$ cat src/rtl/input_reader_pkg.sv
// rtl/input_reader_pkg.sv - shared types and constants for the front-panel input reader
package input_reader_pkg;

   localparam int VALUE_W = 32;

   typedef enum logic [1:0] {
      IDLE,
      PRESS_WAIT,
      PRESSED,
      RELEASE_WAIT
   } btn_state_t;

endpackage

$ cat src/rtl/input_sync2.sv
// rtl/input_sync2.sv - parameterized-width two-flop synchronizer for asynchronous inputs
module input_sync2 #(
   parameter int WIDTH = 1
) (
   input  logic             CLK,
   input  logic             RST,
   input  logic [WIDTH-1:0] d,
   output logic [WIDTH-1:0] q
);

   logic [WIDTH-1:0] meta;

   always_ff @(posedge CLK or negedge RST) begin
      if (!RST) begin
         meta <= '0;
         q    <= '0;
      end else begin
         meta <= d;
         q    <= meta;
      end
   end

endmodule

$ cat src/rtl/input_reader.sv
// rtl/input_reader.sv - debounced switch/button reader delivering a captured word with a press strobe
module input_reader
   import input_reader_pkg::*;
#(
   parameter int WIDTH     = 8,
   parameter int DB_CYCLES = 50000,
   parameter int CNT_W     = 16
) (
   input  logic               CLK,
   input  logic               RST,
   input  logic [WIDTH-1:0]   sw_in,
   input  logic               btn_in,
   input  logic               value_ready,
   output logic               enable,
   output logic [VALUE_W-1:0] value,
   output logic               value_valid,
   output logic               overflow,
   output logic [WIDTH-1:0]   sw_db
);

   localparam logic [CNT_W-1:0] DB_MAX = CNT_W'(DB_CYCLES - 1);

   logic [WIDTH-1:0] sw_sync;
   logic             btn_sync;
   logic [WIDTH-1:0] sw_last;
   logic [CNT_W-1:0] sw_cnt;

   btn_state_t       state;
   btn_state_t       state_next;
   logic [CNT_W-1:0] btn_cnt;
   logic [CNT_W-1:0] btn_cnt_next;
   logic             press;

   input_sync2 #(.WIDTH(WIDTH)) u_sw_sync (
      .CLK (CLK),
      .RST (RST),
      .d   (sw_in),
      .q   (sw_sync)
   );

   input_sync2 #(.WIDTH(1)) u_btn_sync (
      .CLK (CLK),
      .RST (RST),
      .d   (btn_in),
      .q   (btn_sync)
   );

   // Switch debounce: the counter saturates so a long-stable bus keeps reloading the same level.
   always_ff @(posedge CLK or negedge RST) begin
      if (!RST) begin
         sw_last <= '0;
         sw_cnt  <= '0;
         sw_db   <= '0;
      end else begin
         sw_last <= sw_sync;
         if (sw_sync != sw_last) begin
            sw_cnt <= '0;
         end else if (sw_cnt != DB_MAX) begin
            sw_cnt <= sw_cnt + CNT_W'(1);
         end
         if (sw_cnt == DB_MAX) begin
            sw_db <= sw_last;
         end
      end
   end

   always_ff @(posedge CLK or negedge RST) begin
      if (!RST) begin
         state   <= IDLE;
         btn_cnt <= '0;
      end else begin
         state   <= state_next;
         btn_cnt <= btn_cnt_next;
      end
   end

   always_comb begin
      state_next   = state;
      btn_cnt_next = btn_cnt;
      press        = 1'b0;
      case (state)
         IDLE: begin
            if (btn_sync) begin
               state_next = PRESS_WAIT;
            end
         end
         PRESS_WAIT: begin
            if (!btn_sync) begin
               state_next = IDLE;
            end else if (btn_cnt == DB_MAX) begin
               state_next = PRESSED;
               press      = 1'b1;
            end else begin
               btn_cnt_next = btn_cnt + CNT_W'(1);
            end
         end
         PRESSED: begin
            if (!btn_sync) begin
               state_next = RELEASE_WAIT;
            end
         end
         RELEASE_WAIT: begin
            // Returning high here is release bounce, so no new strobe.
            if (btn_sync) begin
               state_next = PRESSED;
            end else if (btn_cnt == DB_MAX) begin
               state_next = IDLE;
            end else begin
               btn_cnt_next = btn_cnt + CNT_W'(1);
            end
         end
         default: begin
            state_next = IDLE;
         end
      endcase
      if (state_next != state) begin
         btn_cnt_next = '0;
      end
   end

   // A capture coinciding with value_ready wins over the consume.
   always_ff @(posedge CLK or negedge RST) begin
      if (!RST) begin
         enable      <= 1'b0;
         value       <= '0;
         value_valid <= 1'b0;
         overflow    <= 1'b0;
      end else begin
         enable <= press;
         if (press) begin
            if (!value_valid || value_ready) begin
               value       <= VALUE_W'(sw_db);
               value_valid <= 1'b1;
            end else begin
               overflow <= 1'b1;
            end
         end else if (value_valid && value_ready) begin
            value_valid <= 1'b0;
         end
      end
   end

endmodule

$ cat config.mk
export PLATFORM = asap7
export DESIGN_NAME = input_reader
export DESIGN_NICKNAME = d
export VERILOG_FILES = /design/src/rtl/input_reader_pkg.sv /design/src/rtl/input_sync2.sv /design/src/rtl/input_reader.sv
export SDC_FILE = /design/constraint.sdc
export NUM_CORES = 1
export LEC_CHECK = 0
export BUFFER_PORTS_ARGS = -buffer_cell BUFx4_ASAP7_75t_R
export CORE_MARGIN = 1
export CORE_UTILIZATION = 52
export CORNER = BC
export DETAILED_ROUTE_END_ITERATION = 16
export PLACE_DENSITY_LB_ADDON = 0.15
export SLEW_MARGIN = 20
export SYNTH_ARGS = -nofsm -noshare
export SYNTH_HDL_FRONTEND = slang
export SYNTH_SLANG_ARGS = --single-unit
export TNS_END_PERCENT = 1
$ cat constraint.sdc
# times in ps, capacitances in fF
create_clock -name CLK -period 220 [get_ports CLK]
set_input_delay 55 -clock CLK [delete_from_list [all_inputs] [get_ports CLK]]
set_output_delay 55 -clock CLK [all_outputs]
set_load 1 [all_outputs]
==> results of run 1 <==
[stage by stage]
stage          total power [mW]  hold WS [ps]  cell area, sq um  worst slack [ps]  TNS [ps]
2_1_floorplan             0.438          30.8              56.1            0.0352         0
3_3_place_gp              0.457          30.9              61.1              6.84         0
3_5_place_dp              0.457          31.1              61.1              3.26         0
4_1_cts                   0.778          1.48              63.4              1.21         0
5_1_grt                   0.805         0.451              64.1            -0.125    -0.125
6_report                  0.776          5.19              64.1              4.49         0
[final timing paths]
check,startpoint,endpoint,slack [ps]
max in group asynchronous,RST,btn_cnt[0]$_DFFE_PN0P_,140
min reg2reg,u_sw_sync.q[3]$_DFF_PN0_,sw_last[3]$_DFF_PN0_,30
min in group asynchronous,RST,u_sw_sync.meta[2]$_DFF_PN0_,5
max reg2reg,sw_cnt[0]$_DFFE_PN0P_,sw_cnt[15]$_DFFE_PN0P_,4
max,sw_cnt[0]$_DFFE_PN0P_,sw_cnt[15]$_DFFE_PN0P_,4
min,btn_in,u_btn_sync.meta$_DFF_PN0_,5
[layout by cell type, fill, tap and decap left out, types with 5 or more instances in the layout]
| cell type | n |
|---|---|
| XNOR2x2_ASAP7_75t_R | 12 |
| BUFx3_ASAP7_75t_R | 27 |
| AND2x2_ASAP7_75t_R | 8 |
| OAI21x1_ASAP7_75t_R | 8 |
| BUFx2_ASAP7_75t_R | 17 |
| OR2x2_ASAP7_75t_R | 7 |
| OA21x2_ASAP7_75t_R | 19 |
| TIELOx1_ASAP7_75t_R | 24 |
| AO21x1_ASAP7_75t_R | 5 |
| OR5x1_ASAP7_75t_R | 8 |
| OR3x1_ASAP7_75t_R | 12 |
| DFFASRHQNx1_ASAP7_75t_R | 79 |
| NAND2x1_ASAP7_75t_R | 38 |
| BUFx4_ASAP7_75t_R | 30 |
| OR4x1_ASAP7_75t_R | 13 |
| AND3x1_ASAP7_75t_R | 20 |
| TIEHIx1_ASAP7_75t_R | 79 |
| INVx1_ASAP7_75t_R | 51 |
[flip-flops by register name, indices dropped and copies added, names as in the netlist]
register         flops
btn_cnt             16
enable               1
overflow             1
state                2
sw_cnt              16
sw_db                8
sw_last              8
u_btn_sync.meta      1
u_btn_sync.q         1
u_sw_sync.meta       8
u_sw_sync.q          8
value                8
value_valid          1
[per-layer routing]
layer	wire (um)	track usage	share of wire	vias to the layer above
M6	0	0	0	0
M7	0	0	0	-
M2	287	0.154	0.37	1781
M5	42	0.0298	0.054	0
M4	62	0.0276	0.079	45
M1	-	-	-	1228
M3	390	0.141	0.50	143
[critical path, delay by kind of cell, from the launching register on]
| family | cells | cell delay, ps |
|---|---|---|
| xor+xnor | 1 | 27 |
| flops | 1 | 57 |
| simple gates | 4 | 117 |
[cell families (layout without fill, tap and decap cells)]
| family | Yosys count | count (layout) | synth area share |
|---|---|---|---|
| other | 2 | 103 | 0.00169 |
| AOI/OAI and AO/OA | 34 | 34 | 0.0685 |
| buffers and inverters | 81 | 134 | 0.0908 |
| xor gates and xnor gates | 15 | 15 | 0.0465 |
| DFF | 79 | 79 | 0.579 |
| and+or+nand+nor | 117 | 117 | 0.213 |
[power breakdown]
group	switching, mW	total [mW]	internal, mW	leakage (nW)
registers	0.00912	0.373	0.364	8.55
logic	0.0442	0.0765	0.0323	21.0
clock network	0.235	0.326	0.0917	1.09
[area by class of cell]
| type | instances | area share |
|---|---|---|
| multi-input cells | 166 | 0.264 |
| repair buffers | 67 | 0.0982 |
| tie cells | 103 | 0.0703 |
| inverters | 51 | 0.0348 |
| well taps | 72 | 0.0327 |
| clock inverters | 7 | 0.0223 |
| clock buffers | 9 | 0.0102 |
| flip-flops and latches | 79 | 0.467 |
[timing repair]
| action | in CTS | in global routing |
|---|---|---|
| pin swaps | 0 | 7 |
| resized for setup | 0 | 0 |
| hold endpoints to repair | 0 | 7 |
| hold buffers | 0 | 7 |
| setup buffers | 2 | 2 |
| gates cloned | 0 | 1 |
| setup endpoints to repair | 1 | 11 |
==> summary.md, run 1 <==
| Metric | Value |
|---|---|
| Critical path arrival | 252 ps |
| Gp weighted congestion | 0.567 |
| Number of max-cap violations | 0 |
| Number of H-tree levels | 3 |
| Global routing usage summed across all routing layers | 0.0711 |
| Register cell area after layout | 29.9 sq um |
| Boundary pin count | 55 |
| Critical Path Most Common Cell | OR4x1_ASAP7_75t_R |
| Area Overhead vs Synth | 24.1% |
| Count of cells along the worst register-to-register path | 5 |
| Multi-input gate area | 17.0 sq um |
| Post-Route Utilization | 0.664 |
| P per Cell Area | 12100 mW/mm^2 |
| Yosys warning total | 1 |
| Clock period minus worst slack | 216 ps |
| Global-route wire length before repair | 1.29 mm |
| Floorplan Core Area | 96.6 sq um |
| Most numerous cell in the Yosys netlist | DFFASRHQNx1_ASAP7_75t_R |
| Post-route clock period utilization | 0.980 |
| Transition time of the tightest slew-check pin | 212 ps |
| FILL cells | 514 |
| Antenna-violating nets left | 0 |
| Routed wirelength normalized by instance count | 1.41 um |
| Clock latency reported for the late side of the worst-skew pair | 52 ps |
| Delay contributed by the slowest stage of the critical path | 57 ps |
| Largest area contributor in the netlist | DFFASRHQNx1_ASAP7_75t_R |
| Std cell rows | 36 |
| Max clock buf depth | 2 |
| Total number of nets in the final design | 489 |
| Overall die area | 143 sq um |
| Residual DRC | 0 |
| Final number of setup-violating endpoints | 0 |
| Chip Width | 12.0 um |
| Drt first-iter violations | 99 |
| Post-synthesis area per instance | 0.158 sq um |
| Type of origin of the critical path | register |
| Crit-path slowest cell | DFFASRHQNx1_ASAP7_75t_R |
| Worst Path Class, Setup | register to register |
| TritonCTS clock tree | done |
| WL final | 783 um |
| Worst path cell trace | OR5x1 > OR4x1 > OR4x1 > XOR2x2 > AND2x4 |
| Post-synthesis register bit count | 79 |
| Total congestion overflow after global routing | 0 |
| Die height | 12.0 um |
| Setup skew after layout | 6.71 ps |
| Maximum vdd drop | 5.85 mV |
| Max Transition Viols Final | 0 |
| Outcome | finished clean |
| Total number of vias | 3197 |
| Hold Crit Depth | 1 |
| Unrepaired setup endpoints after global routing | true |
| Required time of the critical path | 257 ps |
| Count of input and output buffers | 30 |
| Cell types with the largest area share after synthesis | DFFASRHQNx1_ASAP7_75t_R 58%, NAND2x1_ASAP7_75t_R 6.4%, INVx1_ASAP7_75t_R 4.3%, BUFx2_ASAP7_75t_R 3.8%, OA21x2_ASAP7_75t_R 3.8% |
| Layout Cells excl Fill | 554 |
| Placed cell count | 526 |
| Post-synthesis instance area | 51.7 sq um |
| Starting utilization of the core area | 0.535 |
| Synthesized instance count | 328 |
| Critical path peak fanout | 5 |
| Clock-pin slew on the worst setup and hold paths | 36 ps |
| Root buffer cell | BUFx2_ASAP7_75t_R |
| Number of buffers inserted during clock tree synthesis | 9 |
| Critical path endpoint category | register |
| Vias in the first global route | 2979 |
| Reported leakage power | 30.6 nW |
| Hold Path Class | input pin to register |
| Post-synth top cells | 79 x DFFASRHQNx1_ASAP7_75t_R, 51 x INVx1_ASAP7_75t_R, 38 x NAND2x1_ASAP7_75t_R |
| Highest Clock Rate | 4640 MHz |
| Vias per cell | 5.77 |
| Sinks on the clock net | 79 |
| Detailed-placement wirelength estimate | 561 um |
| Maximum number of pins on one net before global-route repair | 80 |
| Max_slew headroom | 0.336 |
| Fraction of synthesis flops using an asynchronous set or reset pin | 1.00 |
| Share of the yosys chip area belonging to registers | 0.579 |
| Router iterations before antenna repair | 4 |
| Ys flop type | DFFASRHQNx1_ASAP7_75t_R |
| Number of failing hold endpoints at the final stage | 0 |
| Number of inserted diodes | 0 |
| Area fraction of the dominant cell type after synthesis | 0.579 |
| Share of final-layout standard cells stronger than drive strength 1 | 0.284 |
| Yosys cell types | 29 |
Power figures use the tool's default switching activity.
==> run 2: changes to the inputs <==
SETUP_SLACK_MARGIN = 15.0   (was default)
==> run 2 against run 1 <==
Effect of this change: power fell by 1.3%; register-to-register slack improved by 5 ps; sequential share of layout area rose by 0.096 points; critical path depth did not move; count of clock-buffer cells in the layout did not move; clock skew fell by 1.0 ps; setup slack improved by 5.3 ps; non-clock buffer count fell by 4; core utilization fell by 0.14 points; design area fell by 0.20%; via count fell by 1.2%; highest routed layer unchanged.
==> summary.md, run 2 (synthesis gave the netlist of run 1 again) <==
| Metric | Value |
|---|---|
| Fraction of power consumed by the clock network | 0.414 (-0.006) |
| Floorplan Core Area | 96.6 sq um (unchanged) |
| Total number of nets in the final design | 485 (-0.82%) |
| Vias in the first global route | 3075 (+3.2%) |
| Boundary pin count | 55 (unchanged) |
| Net switching share of the total power | 0.367 (-0.00359) |
| Critical Path Most Common Cell | OR4x1_ASAP7_75t_R |
| Transition time of the tightest slew-check pin | 205 ps (-7.06 ps) |
| Layout Cells excl Fill | 550 (-0.72%) |
| Worst path cell trace | OR4x1 > OR4x1 > OR4x1 > XOR2x2 > AND2x2 |
| Max Transition Viols Final | 0 (unchanged) |
| WL final | 800 um (+2.2%) |
| Die height | 12.0 um (unchanged) |
| Clock-pin slew on the worst setup and hold paths | 35 ps (about the same) |
| Number of inserted diodes | 0 (unchanged) |
| Drt first-iter violations | 66 (-33%) |
| Share of final-layout standard cells stronger than drive strength 1 | 0.280 (-0.00390) |
| Area Overhead vs Synth | 23.8% |
| Outcome | finished clean |
| Post-Route Utilization | 0.663 (-0.00136) |
| Net Sw Power | 0.281 mW (-2.3%) |
| Residual DRC | 0 (unchanged) |
| Highest Clock Rate | 4760 MHz (+2.5%) |
| Number of max-cap violations | 0 (unchanged) |
| Gp weighted congestion | 0.565 (-0.44%) |
| Critical path endpoint category | register |
| TritonCTS clock tree | done |
| Hold Path Class | input pin to register |
| Crit-path slowest cell | DFFASRHQNx1_ASAP7_75t_R |
| Setup skew after layout | 5.71 ps (-1.00 ps) |
| Number of buffers inserted during clock tree synthesis | 9 (unchanged) |
| Clock period minus worst slack | 210 ps (-5.30 ps) |
| Clock latency reported for the late side of the worst-skew pair | 50 ps (about the same) |
| Most frequent cells in the layout | 79 x DFFASRHQNx1_ASAP7_75t_R, 79 x TIEHIx1_ASAP7_75t_R, 51 x INVx1_ASAP7_75t_R |
| Type of origin of the critical path | register |
| Worst Path Class, Setup | register to register |
| Chip Width | 12.0 um (unchanged) |
| Critical path peak fanout | 4 (-1) |
| Maximum number of pins on one net before global-route repair | 80 (unchanged) |
| Starting utilization of the core area | 0.535 (unchanged) |
| P per Cell Area | 12000 mW/mm^2 (-1.1%) |
| Fraction of power consumed by combinational cells | 0.098 (about the same) |
| Total congestion overflow after global routing | 0 (unchanged) |
| Placed cell count | 523 (-0.57%) |
| Post-route clock period utilization | 0.955 (-0.0241) |
| Internal Dissipation | 0.484 mW (-0.76%) |
| Vias per cell | 5.74 (-0.47%) |
| Routed wirelength normalized by instance count | 1.45 um (+2.9%) |
| Root buffer cell | BUFx2_ASAP7_75t_R |
| Count of input and output buffers | 30 (unchanged) |
| Tot Pwr | 0.766 mW (-1.3%) |
| Detailed-placement wirelength estimate | 586 um (+4.4%) |
| Global routing usage summed across all routing layers | 0.0741 (+0.00299) |
| Required time of the critical path | 257 ps (about the same) |
| Antenna-violating nets left | 0 (unchanged) |
| Delay contributed by the slowest stage of the critical path | 56 ps (about the same) |
| Router iterations before antenna repair | 4 (unchanged) |
| Global-route wire length before repair | 1.35 mm (+4.8%) |
| Relative contribution of sequential cells to total power | 0.488 (+0.007) |
| Maximum vdd drop | 3.62 mV (-38%) |
| Max clock buf depth | 2 (unchanged) |
| Critical path arrival | 248 ps (-5 ps) |
| Overall die area | 143 sq um (unchanged) |
| Final number of setup-violating endpoints | 0 (unchanged) |
| Unrepaired setup endpoints after global routing | true |
| Std cell rows | 36 (unchanged) |
| Total number of vias | 3159 (-1.2%) |
| Number of H-tree levels | 3 (unchanged) |
| Setup Total Neg Slack | 0 ps (unchanged) |
| Reported leakage power | 30.9 nW (+0.76%) |
| Sinks on the clock net | 79 (unchanged) |
| Number of hold-repair buffers added at the cts stage | 0 (unchanged) |
| Number of failing hold endpoints at the final stage | 0 (unchanged) |
| Max_slew headroom | 0.358 (+0.0221) |
| Top flop regs | btn_cnt: 16 flops, sw_cnt: 16 flops |
[run 2: changes by cell type in the layout (fill, tap and decap cells not counted), sizes merged]
cell,before,now
BUF,76,72
[run 2: cell type report]
cell class,count,area (sq um)
clock inverters,7,1.43
well taps,72,2.10
inverters,51,2.23
clock buffers,9,0.656
fillers,551,32.6
multi-input cells,166,17.0
tie cells,103,4.51
flip-flops and latches,79,29.9
repair buffers,63,6.11
[run 2: timing repair]
| action | in CTS | in global routing |
|---|---|---|
| pin swaps | 5 | 3 |
| resized for setup | 0 | 1 |
| endpoints found under the setup margin | 18 | 27 |
| cloned | 1 | 0 |
| setup buffers | 10 | 0 |
[run 2: power by group through the flow]
| stage | sequential, mW | clock (mW) | combinational (mW) |
|---|---|---|---|
| after global routing | 0.374 | 0.337 | 0.0803 |
| after CTS | 0.373 | 0.322 | 0.0745 |
| after floorplan | 0.385 | 0 | 0.0538 |
| after detailed placement | 0.385 | 0 | 0.0740 |
| final | 0.373 | 0.317 | 0.0752 |
| after global placement | 0.384 | 0 | 0.0731 |
[run 2: worst max-delay path: cells and delay by family, from the launching register on]
kind                      cells  cell delay [ps]
and+or+nand+nor               4              114
xor gates and xnor gates      1               27
DFF                           1               56
[run 2: stage by stage]
step,cell area [sq um],worst slack (ps),hold slack (ps)
6_report,64.0,9.79,3.82
5_1_grt,64.0,5.28,0.410
4_1_cts,63.9,11.0,3.27
3_5_place_dp,60.9,10.8,31.2
3_3_place_gp,60.9,12.9,30.9
2_1_floorplan,56.1,1.15,30.8
[run 2: path summary, 6_finish.rpt]
path / from / end / slack [ps] / cells past startpoint
setup reg to reg: btn_cnt[7]$_DFFE_PN0P_ / btn_cnt[14]$_DFFE_PN0P_ / 10 / 5
hold reg to reg: u_btn_sync.meta$_DFF_PN0_ / u_btn_sync.q$_DFF_PN0_ / 30 / 1
max in group asynchronous: RST / sw_cnt[0]$_DFFE_PN0P_ / 141 / 1
setup / recovery: btn_cnt[7]$_DFFE_PN0P_ / btn_cnt[14]$_DFFE_PN0P_ / 10 / 5
hold / removal: sw_in[3] / u_sw_sync.meta[3]$_DFF_PN0_ / 4 / 1
min in group asynchronous: RST / value[6]$_DFFE_PN0P_ / 13 / 1
[run 2: per-layer routing]
layer,up-vias,global-route usage,routed length [um]
M1,1220,-,-
M2,1731,0.154,284
M3,157,0.153,413
M4,51,0.0262,61
M5,0,0.0319,40
M6,0,0,0
M7,-,0,0
